File: src/rtl/egr_dpb_pod_unpacker.sv
// rtl/egr_dpb_pod_unpacker.sv - buffers dirty pods and serialises them into a single-pointer stream
// Pod credits are returned upstream on every pop and on every dropped illegal-count pod.
module egr_dpb_pod_unpacker #(
  parameter int PTR_W          = 20,
  parameter int POD_PTRS       = 8,
  parameter int POD_FIFO_DEPTH = 4,
  parameter int CNT_W          = $clog2(POD_PTRS) + 1
) (
  input  logic                              clk,
  input  logic                              rst_n,
  input  logic                              pod_valid,
  input  logic [POD_PTRS*PTR_W-1:0]         pod_ptrs,
  input  logic [CNT_W-1:0]                  pod_cnt,
  output logic                              pod_credit_ret,
  output logic                              ptr_valid,
  output logic [PTR_W-1:0]                  ptr,
  input  logic                              ptr_ready,
  output logic [$clog2(POD_FIFO_DEPTH):0]   fifo_level,
  output logic                              ovfl_err,
  output logic                              cnt_err
);

  localparam int AW = $clog2(POD_FIFO_DEPTH);
  localparam int LW = AW + 1;
  localparam int PW = (AW + 2 > 3) ? AW + 2 : 3;

  logic [POD_PTRS*PTR_W-1:0] mem_ptrs [POD_FIFO_DEPTH];
  logic [CNT_W-1:0]          mem_cnt  [POD_FIFO_DEPTH];

  logic [AW-1:0]             wr_ptr, rd_ptr;
  logic [CNT_W-1:0]          idx;
  logic [PW-1:0]             pending, avail;
  logic [POD_PTRS*PTR_W-1:0] head_ptrs;
  logic [CNT_W-1:0]          head_cnt;
  logic empty, full, cnt_ok, accept, last, pop, push, ovfl_evt, cnt_bad;

  assign empty     = (fifo_level == '0);
  assign full      = (fifo_level == LW'(POD_FIFO_DEPTH));
  assign cnt_ok    = (pod_cnt != '0) && (pod_cnt <= CNT_W'(POD_PTRS));
  assign head_ptrs = mem_ptrs[rd_ptr];
  assign head_cnt  = mem_cnt[rd_ptr];

  assign ptr_valid = !empty;
  assign accept    = ptr_valid && ptr_ready;
  assign last      = (idx == head_cnt - 1'b1);
  assign pop       = accept && last;
  // A full FIFO still takes a pod when the head leaves in the same cycle.
  assign push      = pod_valid && cnt_ok && (!full || pop);
  assign ovfl_evt  = pod_valid && cnt_ok && full && !pop;
  assign cnt_bad   = pod_valid && !cnt_ok;
  assign avail     = pending + PW'(pop) + PW'(cnt_bad);

  always_comb begin
    ptr = '0;
    if (!empty) begin
      for (int i = 0; i < POD_PTRS; i++) begin
        if (idx == CNT_W'(i)) ptr = head_ptrs[i*PTR_W +: PTR_W];
      end
    end
  end

  always_ff @(posedge clk) begin
    if (push) begin
      mem_ptrs[wr_ptr] <= pod_ptrs;
      mem_cnt[wr_ptr]  <= pod_cnt;
    end
  end

  always_ff @(posedge clk or negedge rst_n) begin
    if (!rst_n) begin
      wr_ptr         <= '0;
      rd_ptr         <= '0;
      fifo_level     <= '0;
      idx            <= '0;
      pending        <= '0;
      pod_credit_ret <= 1'b0;
      ovfl_err       <= 1'b0;
      cnt_err        <= 1'b0;
    end else begin
      if (push) wr_ptr <= wr_ptr + 1'b1;
      if (pop)  rd_ptr <= rd_ptr + 1'b1;
      fifo_level <= fifo_level + LW'(push) - LW'(pop);
      if (accept) idx <= last ? '0 : idx + 1'b1;
      // One credit leaves per cycle; the rest wait in pending.
      pod_credit_ret <= (avail != '0);
      pending        <= avail - PW'(avail != '0);
      if (ovfl_evt) ovfl_err <= 1'b1;
      if (cnt_bad)  cnt_err  <= 1'b1;
    end
  end

  a_hold_under_backpressure: assert property (@(posedge clk) disable iff (!rst_n)
    ptr_valid && !ptr_ready |=> ptr_valid && $stable(ptr));
  a_level_bound: assert property (@(posedge clk) disable iff (!rst_n)
    fifo_level <= LW'(POD_FIFO_DEPTH));
  a_ptr_known: assert property (@(posedge clk) disable iff (!rst_n)
    ptr_valid |-> !$isunknown(ptr));

endmodule

File: config.mk
export PLATFORM = ihp-sg13g2
export DESIGN_NAME = egr_dpb_pod_unpacker
export DESIGN_NICKNAME = d
export VERILOG_FILES = /design/src/rtl/egr_dpb_pod_unpacker.sv
export SDC_FILE = /design/constraint.sdc
export NUM_CORES = 1
export LEC_CHECK = 0
export ABC_AREA = 1
export BUFFER_PORTS_ARGS = -buffer_cell sg13g2_buf_4
export CAP_MARGIN = 20
export CORE_ASPECT_RATIO = 1.25
export CORE_MARGIN = 22
export CORE_UTILIZATION = 40
export DETAILED_ROUTE_END_ITERATION = 8
export MAX_ROUTING_LAYER = Metal4
export SYNTH_ARGS = -nofsm -noshare
export SYNTH_HDL_FRONTEND = slang
export SYNTH_SLANG_ARGS = --single-unit
File: constraint.sdc
create_clock -name clk -period 3.3 [get_ports clk]
set_clock_uncertainty 0.05 [all_clocks]
set_input_delay 0.33 -clock clk [delete_from_list [all_inputs] [get_ports clk]]
set_output_delay 0.33 -clock clk [all_outputs]
set_load 0.02 [all_outputs]
# Word-level counts from Yosys, hierarchy flattened
# Memory sizes are Yosys's and may differ from the RTL's.
# Cells that the tools add are included.
# op_classes
n_addsub,9
order_cmp,1
eq_ne,9
mux,12
reduce_logical,17
# ops
op,n
two-way mux 20 bit,9
"equality test 4 x 3 -> 1 bit, second input constant",4
adder 4 x 1 -> 4 bit,2
"equality test 4 x 2 -> 1 bit, second input constant",2
logical AND 1 bit,8
nonzero test 4 bit,2
"adder 2 x 1 -> 2 bit, second input constant",2
"adder 4 x 1 -> 4 bit, second input constant",1
"equality test 4 x 1 -> 1 bit, second input constant",1
equality test 4 bit,1
"less-or-equal comparator 4 bit, second input constant",1
logical NOT 1 bit,4
logical NOT 4 bit,1
two-way mux 4 bit,1
subtractor 4 x 1 -> 4 bit,1
"subtractor 4 x 1 -> 4 bit, second input constant",1
adder 3 x 1 -> 3 bit,1
"equality test 3 bit, second input constant",1
logical NOT 3 bit,1
subtractor 3 x 1 -> 3 bit,1
two-way mux 1 bit,2
logical OR 1 bit,1
# word_totals
regBits,18
mem_bits_rw,656
inputBits,168
elab_cells,58
memories,2
# mem_list
name,depth,width,read_ports,rd_ports_with_merged_regs,wr,line,source
mem_ptrs,4,160,1,0,1,27,logic [POD_PTRS*PTR_W-1:0] mem_ptrs [POD_FIFO_DEPTH];
mem_cnt,4,4,1,0,1,28,logic [CNT_W-1:0] mem_cnt [POD_FIFO_DEPTH];

# Logic depth before layout (Yosys ltp)
# Gate-level depths: netlist (run 1).
# logic_depth
depth_word,10
mapped_depth,22

# Worst setup path after synthesis (run 1)
# Ideal clock, no wire load.
# synth_path
kind,reg-to-reg
from,register rd_ptr[0]
to,memory mem_ptrs[3][100] (netlist name)
arrival_ns,1.594
required_time_ns,3.127
path_slack_ns,1.533
stages_incl_launch_ff,21
path_buffers,6
period_less_slack_ns,1.767
path_cell_list,dfrbpq_1 > buf_16 > inv_8 > buf_16 > nand2_1 > nand3_1 > nand2_2 > nand2_2 > nor2_2 > xnor2_1 > nand3_1 > buf_4 > nand2b_2 > nand2_2 > nor2b_2 > nand2_2 > buf_8 > buf_16 > buf_16 > nand2_2 > o21ai_1
# synth_between
elab_chain_len,8
# synth_rtl
element,line,source
"start, declared",30,"logic [AW-1:0] wr_ptr, rd_ptr;"
"start signal, assigned",81,if (pop) rd_ptr <= rd_ptr + 1'b1;
memory read (4 x 4 bit),--,
subtractor 4 x 1 -> 4 bit,45,assign last = (idx == head_cnt - 1'b1);
equality test 4 bit,45,
logical AND 1 bit,46,assign pop = accept && last;
logical OR 1 bit,48,assign push = pod_valid && cnt_ok && (!full || pop);
logical AND 1 bit,48,
two-way mux 1 bit,63,if (push) begin
two-way mux 1 bit (implied by the code),64,mem_ptrs[wr_ptr] <= pod_ptrs;
"end, declared",27,
# No other way between the ends.

# Worst setup path after layout (run 1)
# layout_path
from,register rd_ptr[0]
to,output ptr[0]
# layout_between
elab_chain_len,10
# layout_rtl
element,line,source
memory read (4 x 160 bit) *,--,
two-way mux 20 bit (7 in a row),57,if (idx == CNT_W'(i)) ptr = head_ptrs[i*PTR_W +: PTR_W];
two-way mux 20 bit *,57,
two-way mux 20 bit *,55,if (!empty) begin
"end, declared",16,"output logic [PTR_W-1:0] ptr,"
# Every way passes the cells marked *; elsewhere a longest branch is shown, timed or not.

==> impl_metrics.py, run 1 <==
metrics = {
    "global_routing": {
        "grtUsageTotal_pct": 12.90,
        "antenna_found_initial": 0,
        "grt_max_degree": 17,
        "grt_pass1_wl_um": 207500,
        "grt-ovfl-total": 0,
        "grt_pass1_vias": 27940,
    },
    "cts": {
        "clock_latency_ps": 350,
        "clk_pin_slew_ps": 20,
        "clock_sinks": 674,
        "clk_path_buf_depth": 3,
        "h-tree-depth": 4,
        "cts_made_buffers": 102,
        "cts_tree": "built",
        "cts_root_buffer": "buf_16",
        "cts-hold-fix-buffers": 0,
    },
    "cells_and_area": {
        "nets": 5062,
        "final_util_pct": 47.20,
        "stdcell_area_um2": 73210,
        "final_cell_mix": "817 x o21ai_1, 674 x dfrbpq_1, 656 x tiehi",
        "fillers": 9197,
        "antenna_cells": 0,
        "final_common_cell": "o21ai_1",
        "drive_above_1_share_pct": 11.93,
        "syn_to_final_growth_pct": 16.91,
    },
    "critical_path": {
        "worstPathRequired_ps": 2920,
        "start_kind": "flop",
        "endpoint": "ptr[0]",
        "worstRegToRegCells": 21,
        "max_stage_delay_ps": 360,
        "cpMostUsedCell": "buf_1",
        "crit_family": "buffers and inverters",
        "crit_type": "flop to output pin",
        "cp.arrival_ps": 2680,
        "cp-startpoint": "rd_ptr[0]$_DFFE_PN0P_",
        "endpoint_kind": "output pin",
        "cp_max_fo": 8,
        "slowest_stage": "nor4_1",
        "path_cells": "buf_1, buf_1, buf_1, buf_1, nand2b_1, nand3_1, a21oi_1, nor4_1, a21oi_1, buf_4",
        "worstReg2RegEnd": "mem_ptrs[0][89]$_DFFE_PP_",
        "r2r_start": "rd_ptr[0]$_DFFE_PN0P_",
        "path_buf_inv": 5,
        "cp.depth": 10,
        "r2r_slack_ps": 690,
    },
    "placed_design": {
        "globalplace.congestion": 0.6333,
        "port_buffers": 194,
        "post-dp-hpwl_um": 113800,
        "dpl_cell_area_um2": 67970,
        "dp_slack_ps": 261.5,
    },
    "yosys": {
        "ys_ff_latch": 674,
        "postSynthCellCount": 3764,
        "syn-cell-area_um2": 62620,
        "synth_warnings": 1,
        "synth-seq-area-share_pct": 52.73,
        "synth_flop_cell": "dfrbpq_1",
        "syn_avg_cell_area_um2": 16.64,
        "synth_cell_type_count": 28,
    },
    "pwr": {
        "powerDensity_nw_per_um2": 468.4,
        "leakage_nw": 5538,
        "peakVddDrop_v": 0.01227,
    },
    "floorplan": {
        "core_um2": 155100,
        "row_count": 116,
        "io-pin-count": 195,
        "taps": 0,
        "die_y_um": 486.4,
        "fp.dieW_um": 397.9,
        "dieArea_um2": 193500,
        "start_util_pct": 40.37,
    },
    "sta": {
        "grt_setup_unrepaired": "no",
        "hold_violations": 0,
        "finalMaxSlewViolations": 0,
        "timing.fmax_ghz": 0.3267,
        "min_period_ps": 3061,
        "slew_headroom_pct": 75.41,
        "worstMarginPinSlew_ps": 616.6,
        "fin_crit_sh_pct": 92.75,
        "worst_slack_ps": 239.1,
        "setup_viol": 0,
        "holdWs_ps": 129.8,
        "setup_tns_ps": 0,
        "drv_fanout": 1,
    },
    "detailed_routing": {
        "vias_per_cell": 5.709,
        "routed-via-count": 28000,
        "drt-initial-drc-count": 1649,
        "ant_nets": 0,
        "remaining_drc_errors": 0,
        "drt_pre_antenna_iters": 4,
        "wl_um": 141900,
        "routedWlPerCell_um": 28.93,
    },
    "job": {
        "maxCapViolations": 0,
    },
    "hold_path": {
        "hp-class": "input pin to async pin",
    },
    "status": {
        "violations": "max-fanout violations",
        "status": "finished, violations left",
    },
}
## per-stage QoR
step	instances	total power [mW]
after global routing	4904	35.97
after detailed placement	4790	26.71
final	4904	34.29
after CTS	4904	34.28
after global placement	4789	26.45
after floorplan	4419	24.00
## area by class of cell
cell class / instances / area (µm²) / area share [%]
timing repair buffer: 654 / 6214 / 8.489
inverter: 344 / 1887 / 2.578
multi-input combinational: 2462 / 22160 / 30.26
clock buffer: 114 / 5171 / 7.064
sequential: 674 / 33020 / 45.10
tie: 656 / 4761 / 6.503
## where the power goes
part	switching [mW]	internal [mW]	total, mW
clock	2.53	5.01	7.54
combinational	5.60	3.65	9.26
sequential	1.35	16.1	17.5
total	9.48	24.8	34.3
## cell families after synthesis
| group | after synthesis | share of synthesized area [%] |
|---|---|---|
| AOI/OAI and AO/OA | 1163 | 16.86 |
| xor gates and xnor gates | 15 | 0.3477 |
| buffers and inverters | 627 | 11.99 |
| DFF | 674 | 52.73 |
| other | 1 | 0.01159 |
| and+or+nand+nor | 1284 | 18.07 |
## state kept, by name, indices dropped and copies added, names as in the netlist
register	count
pending	4
rd_ptr	2
cnt_err	1
fifo_level	3
idx	4
pod_credit_ret	1
mem_ptrs	640
mem_cnt	16
wr_ptr	2
ovfl_err	1
## cells in the mapped netlist, types with 2 or more instances
master,count,share of area [%]
dfrbpq_1,674,53
nor2b_1,5,0.072
xnor2_1,11,0.25
nand3_1,185,2.7
nor2_2,4,0.070
buf_16,63,4.6
a21oi_1,345,5.0
nand2_2,239,4.2
buf_2,10,0.14
buf_4,21,0.49
nor3_1,4,0.058
inv_1,342,3.0
nor2_1,11,0.13
nand2b_1,323,4.7
buf_1,128,1.5
buf_8,61,2.3
xor2_1,4,0.093
nand4_1,2,0.035
nor4_1,40,0.70
o21ai_1,817,12
nand2_1,468,5.4
## timing repair
action	in CTS	in global routing
resized for setup	2	6
cloned	0	0
setup buffers	0	0
endpoints found under the setup margin	2	6
pin swaps	0	1
## worst min path at each step
stage                         startpoint                         to  slack, ps  depth (start not counted)
2_1_floorplan   mem_ptrs[1][0]$_DFFE_PP_   mem_ptrs[1][0]$_DFFE_PP_        210                          2
3_3_place_gp   mem_ptrs[1][35]$_DFFE_PP_  mem_ptrs[1][35]$_DFFE_PP_        220                          2
3_5_place_dp        ovfl_err$_DFFE_PN0P_       ovfl_err$_DFFE_PN0P_        230                          1
4_1_cts                            rst_n        cnt_err$_DFFE_PN0P_         40                          1
5_1_grt                            rst_n       ovfl_err$_DFFE_PN0P_         50                          1
6_report                           rst_n       ovfl_err$_DFFE_PN0P_        130                          1
## per-layer routing
metal	up-vias	routed length (µm)	GRT usage, %
Metal4	0	5166	0.2058
Metal2	12880	74580	23.26
Metal5	-	0	-
Metal3	616	62140	14.77
Metal1	14500	-	-
(Power assumes the default switching activity.)
==> run 2: changes to the inputs <==
--- a/config.mk
+++ b/config.mk
@@ -13,6 +13,7 @@
 export CORE_UTILIZATION = 40
 export DETAILED_ROUTE_END_ITERATION = 8
 export MAX_ROUTING_LAYER = Metal4
+export PLACE_DENSITY = 0.63
 export SYNTH_ARGS = -nofsm -noshare
 export SYNTH_HDL_FRONTEND = slang
 export SYNTH_SLANG_ARGS = --single-unit
==> run 2 against run 1 <==
The run still ends with max-fanout violations unresolved. Register-to-register slack better by 100 ps. Power up 0.37%. Critical path depth increased by 1. Clock power about the same. Critical path type unchanged.
==> impl_metrics.py, run 2 (synthesized netlist as in run 1, its figures left out) <==
metrics = {
    "status": {
        "status": "finished, violations left",
        "violations": "max-fanout violations",
    },
    "sta": {
        "grt_setup_unrepaired": "no",
        "holdWs_ps": 122.5,
        "drv_fanout": 1,
        "hold_violations": 0,
        "fin_crit_sh_pct": 90.96,
        "finalMaxSlewViolations": 0,
        "worstMarginPinSlew_ps": 698.6,
        "worst_slack_ps": 298.3,
        "min_period_ps": 3002,
        "slew_headroom_pct": 72.14,
        "setup_tns_ps": 0,
        "timing.fmax_ghz": 0.3331,
        "setup_viol": 0,
    },
    "critical_path": {
        "worstRegToRegCells": 18,
        "endpoint": "ptr[6]",
        "path_cells": "inv_2, buf_2, buf_1, buf_1, buf_1, a21oi_1, o21ai_1, a21oi_1, nor4_1, a21oi_1, buf_4",
        "cp.arrival_ps": 2620,
        "worstPathRequired_ps": 2920,
        "cp-startpoint": "rd_ptr[1]$_DFFE_PN0P_",
        "path_buf_inv": 6,
        "worstReg2RegEnd": "mem_ptrs[2][99]$_DFFE_PP_",
        "crit_type": "flop to output pin",
        "cp.depth": 11,
        "slowest_stage": "nor4_1",
        "cp_max_fo": 8,
        "r2r_start": "rd_ptr[0]$_DFFE_PN0P_",
        "r2r_slack_ps": 790,
        "endpoint_kind": "output pin",
        "crit_family": "buffers and inverters",
        "max_stage_delay_ps": 330,
        "start_kind": "flop",
    },
    "cts": {
        "clock_sinks": 674,
        "h-tree-depth": 4,
        "clk_path_buf_depth": 3,
        "cts_made_buffers": 102,
        "cts_root_buffer": "buf_16",
        "cts_resized": 0,
        "clk_pin_slew_ps": 20,
        "clock_latency_ps": 360,
        "cts_tree": "built",
        "cts-hold-fix-buffers": 0,
        "cts_setup_buffers": 0,
    },
    "floorplan": {
        "die_y_um": 486.4,
        "fp.dieW_um": 397.9,
        "dieArea_um2": 193500,
        "row_count": 116,
        "taps": 0,
        "core_um2": 155100,
        "start_util_pct": 40.37,
        "io-pin-count": 195,
    },
    "pwr": {
        "power.total_mw": 34.42,
        "p_int_mw": 24.84,
        "switchingPower_mw": 9.569,
        "leakage_nw": 5519,
        "swShare_pct": 27.80,
        "seqPwrFrac_pct": 50.9,
        "peakVddDrop_v": 0.009651,
        "pwr-share-comb_pct": 27.1,
        "powerDensity_nw_per_um2": 470.2,
        "clockPowerShare_pct": 21.9,
    },
    "cells_and_area": {
        "nets": 5049,
        "final_common_cell": "o21ai_1",
        "syn_to_final_growth_pct": 16.89,
        "regMostFlops": "mem_ptrs",
        "largest_reg_flops": 640,
        "final_util_pct": 47.19,
        "fin_cells": 4891,
        "largest_registers": "mem_ptrs (640), mem_cnt (16)",
        "fillers": 9249,
        "drive_above_1_share_pct": 12.17,
        "antenna_cells": 0,
        "final_cell_mix": "817 x o21ai_1, 674 x dfrbpq_1, 656 x tiehi",
        "stdcell_area_um2": 73200,
    },
    "detailed_routing": {
        "routed-via-count": 28000,
        "wl_um": 141900,
        "routedWlPerCell_um": 29.01,
        "ant_nets": 0,
        "drt_pre_antenna_iters": 5,
        "drt-initial-drc-count": 1447,
        "remaining_drc_errors": 0,
        "vias_per_cell": 5.724,
    },
    "job": {
        "maxCapViolations": 0,
    },
    "global_routing": {
        "grt_pass1_wl_um": 208000,
        "grt_pass1_vias": 28140,
        "grt-ovfl-total": 0,
        "antenna_found_initial": 0,
        "grt_max_degree": 17,
        "grtUsageTotal_pct": 12.95,
    },
    "placed_design": {
        "port_buffers": 194,
        "globalplace.congestion": 0.6307,
        "post-dp-hpwl_um": 114700,
        "dp_slack_ps": 487.0,
        "dp.cells": 4777,
        "dpl_cell_area_um2": 67950,
    },
    "hold_path": {
        "hp-class": "input pin to async pin",
    },
}
[run 2: changes by cell type in the layout (fill, tap and decap cells not counted), sizes merged]
cell,before,now
buf,768,755
[run 2: how the worst min path moves through the flow]
stage	from	endpoint	slack, ps	depth (start not counted)
4_1_cts	rst_n	fifo_level[1]$_DFF_PN0_	30	1
3_5_place_dp	mem_ptrs[1][21]$_DFFE_PP_	mem_ptrs[1][21]$_DFFE_PP_	230	2
5_1_grt	rst_n	fifo_level[1]$_DFF_PN0_	50	1
3_3_place_gp	mem_ptrs[1][82]$_DFFE_PP_	mem_ptrs[1][82]$_DFFE_PP_	220	2
6_report	rst_n	fifo_level[1]$_DFF_PN0_	120	1
2_1_floorplan	mem_ptrs[1][0]$_DFFE_PP_	mem_ptrs[1][0]$_DFFE_PP_	210	2
[run 2: layer usage]
layer,vias to the layer above,routed length (µm),share of wire [%],global-route usage (%)
Metal5,-,0,0,-
Metal3,608,61300,43,14.71
Metal4,0,5432,3.8,0.4008
Metal2,12890,75140,53,23.30
Metal1,14500,-,-,-
[run 2: layout make-up]
cell class	instances	area (µm²)	area share, %
flip-flops and latches	674	33020	45.11
multi-input cells	2462	22160	30.27
repair buffers	641	6203	8.475
clock buffers	114	5171	7.065
tie cells	656	4761	6.504
inverters	344	1887	2.578
[run 2: power by group through the flow]
stage,sequential [mW],clock [mW],combinational (mW)
finish,17.5,7.55,9.34
global route,17.8,7.90,10.4
CTS,17.5,7.60,9.29
detailed placement,17.6,0,9.22
global placement,17.6,0,9.03
floorplan,17.1,0,6.87
==> run 3: changes to the inputs <==
--- a/config.mk
+++ b/config.mk
@@ -6,14 +6,14 @@
 export NUM_CORES = 1
 export LEC_CHECK = 0
 export ABC_AREA = 1
-export BUFFER_PORTS_ARGS = -buffer_cell sg13g2_buf_4
 export CAP_MARGIN = 20
 export CORE_ASPECT_RATIO = 1.25
 export CORE_MARGIN = 22
 export CORE_UTILIZATION = 40
 export DETAILED_ROUTE_END_ITERATION = 8
+export DONT_BUFFER_PORTS = 1
 export MAX_ROUTING_LAYER = Metal4
-export PLACE_DENSITY = 0.63
+export PLACE_DENSITY = 0.61
 export SYNTH_ARGS = -nofsm -noshare
 export SYNTH_HDL_FRONTEND = slang
 export SYNTH_SLANG_ARGS = --single-unit
==> run 3 against run 2 <==
The flow still finishes with violations (max-fanout violations). Flip-flop and latch count unchanged. Sequential power about the same. Critical path depth up 2. Largest power group unchanged.
==> impl_metrics.py, run 3 (synthesized netlist as in run 1, its figures left out) <==
metrics = {
    "cells_and_area": {
        "syn_to_final_growth_pct": 13.61,
        "final_util_pct": 45.86,
        "fillers": 9328,
        "multi_input_area_um2": 22170,
        "largest_registers": "mem_ptrs (640), mem_cnt (16)",
        "nets": 4908,
        "final_common_cell": "o21ai_1",
        "drive_above_1_share_pct": 8.589,
        "largest_reg_flops": 640,
        "seqCellArea_um2": 33020,
        "regMostFlops": "mem_ptrs",
        "final_cell_mix": "817 x o21ai_1, 674 x dfrbpq_1, 656 x tiehi",
        "fin_cells": 4751,
    },
    "pwr": {
        "leakage_nw": 5617,
        "seqPwrFrac_pct": 51.7,
        "p_int_mw": 24.55,
        "clockPowerShare_pct": 22.2,
        "peakVddDrop_v": 0.008393,
        "powerDensity_nw_per_um2": 477.7,
        "swShare_pct": 27.73,
        "switchingPower_mw": 9.424,
        "pwr-share-comb_pct": 26.1,
    },
    "sta": {
        "holdWs_ps": 102.3,
        "setup_viol": 0,
        "fin_crit_sh_pct": 90.90,
        "timing.fmax_ghz": 0.3334,
        "finalMaxSlewViolations": 0,
        "grt_setup_unrepaired": "no",
        "drv_fanout": 1,
        "slew_headroom_pct": 75.59,
        "hold_violations": 0,
        "min_period_ps": 3000,
        "worst_slack_ps": 300.4,
        "setup_tns_ps": 0,
        "worstMarginPinSlew_ps": 612.0,
    },
    "status": {
        "status": "finished, violations left",
        "violations": "max-fanout violations",
    },
    "placed_design": {
        "dp_slack_ps": 230.9,
        "port_buffers": 0,
        "globalplace.congestion": 0.6395,
        "dp.cells": 4588,
        "post-dp-hpwl_um": 113800,
    },
    "cts": {
        "cts_made_buffers": 102,
        "clk_path_buf_depth": 3,
        "cts_tree": "built",
        "cts_root_buffer": "buf_16",
        "clock_latency_ps": 340,
        "clk_pin_slew_ps": 20,
        "clock_sinks": 674,
        "h-tree-depth": 4,
    },
    "critical_path": {
        "path_buf_inv": 8,
        "cp_max_fo": 8,
        "max_stage_delay_ps": 260,
        "path_cells": "inv_8, buf_1, buf_1, buf_1, buf_2, buf_1, buf_1, a21oi_1, o21ai_1, a21oi_1, nor4_2, a21oi_2, buf_1",
        "slowest_stage": "dfrbpq_1",
        "worstPathRequired_ps": 2920,
        "start_kind": "flop",
        "crit_family": "buffers and inverters",
        "crit_type": "flop to output pin",
        "cp.arrival_ps": 2620,
        "endpoint_kind": "output pin",
        "cpMostUsedCell": "buf_1",
    },
    "detailed_routing": {
        "vias_per_cell": 5.715,
        "routed-via-count": 27150,
        "wl_um": 141500,
        "drt_pre_antenna_iters": 5,
        "ant_nets": 0,
        "remaining_drc_errors": 0,
        "routedWlPerCell_um": 29.78,
        "drt-initial-drc-count": 1372,
    },
    "floorplan": {
        "fp.dieW_um": 397.9,
        "dieArea_um2": 193500,
        "start_util_pct": 40.37,
        "die_y_um": 486.4,
        "taps": 0,
        "io-pin-count": 195,
        "core_um2": 155100,
        "row_count": 116,
    },
    "global_routing": {
        "grt-ovfl-total": 0,
        "grtUsageTotal_pct": 12.86,
        "antenna_found_initial": 2,
        "grt_pass1_wl_um": 204700,
        "grt_pass1_vias": 27270,
        "grt_max_degree": 19,
    },
    "hold_path": {
        "hp-class": "input pin to flop",
    },
    "job": {
        "maxCapViolations": 0,
    },
}
run 3: cell types whose count changed in the layout (fill, tap and decap cells not counted):
cell | before | now
nor4_1 | 34 | 35
dlygate4sd3_1 | 0 | 45
antennanp | 0 | 1
nor4_2 | 6 | 5
a21oi_1 | 344 | 340
a21oi_2 | 1 | 5
buf_8 | 4 | 0
buf_1 | 415 | 419
buf_4 | 199 | 5
buf_2 | 23 | 31
run 3: power groups by stage:
stage,clock network [mW],logic (mW),registers [mW]
after global placement,0,8.55,17.6
after floorplan,0,6.87,17.1
after CTS,7.60,8.79,17.6
after global routing,7.89,9.99,17.8
final,7.55,8.88,17.6
after detailed placement,0,8.73,17.6
run 3: cell type report:
| cell class | instances | area share (%) |
|---|---|---|
| clock buffers | 114 | 7.269 |
| multi-input cells | 2462 | 31.16 |
| tie cells | 656 | 6.693 |
| flip-flops and latches | 674 | 46.41 |
| inverters | 344 | 2.653 |
| repair buffers | 500 | 5.805 |
| diodes | 1 | 0.007651 |
run 3: layer usage:
layer   vias up  wire length (µm)  track usage (%)
Metal2    12460             75070            23.05
Metal5        -                 0                -
Metal3      482             62030            14.70
Metal1    14210                 -                -
Metal4        0              4407           0.3531
run 3: final timing paths:
path	from	end	slack (ps)	depth (start not counted)
max	rd_ptr[0]$_DFFE_PN0P_	ptr[6]	300	13
min	pod_ptrs[90]	mem_ptrs[3][90]$_DFFE_PP_	100	2
max reg2reg	rd_ptr[0]$_DFFE_PN0P_	mem_ptrs[3][136]$_DFFE_PP_	680	18
min reg2reg	mem_ptrs[0][138]$_DFFE_PP_	mem_ptrs[0][138]$_DFFE_PP_	230	2
max in group asynchronous	rst_n	pending[2]$_DFF_PN0_	2270	3
min in group asynchronous	rst_n	wr_ptr[0]$_DFFE_PN0P_	640	2
run 3: worst reg2reg max path, delay by kind of cell, from the launching register on:
kind | cells | stage delay [ps]
buf+inv | 5 | 800
compound gates | 1 | 140
flops | 1 | 280
simple gates | 12 | 1200
run 3: what timing repair did:
action / in CTS / in global routing
pin swaps: 0 / 1
setup endpoints to repair: 2 / 8
setup buffers: 0 / 0
resized for setup: 3 / 10
endpoints found under the hold margin: 19 / 124
gates cloned: 0 / 0
hold buffers: 2 / 43
run 3: per-stage QoR:
stage	cell area [µm²]	power, mW
after global placement	65120	26.14
after floorplan	67370	24.00
final	71140	33.98
after detailed placement	65120	26.36
after global routing	71140	35.69
after CTS	70350	33.96
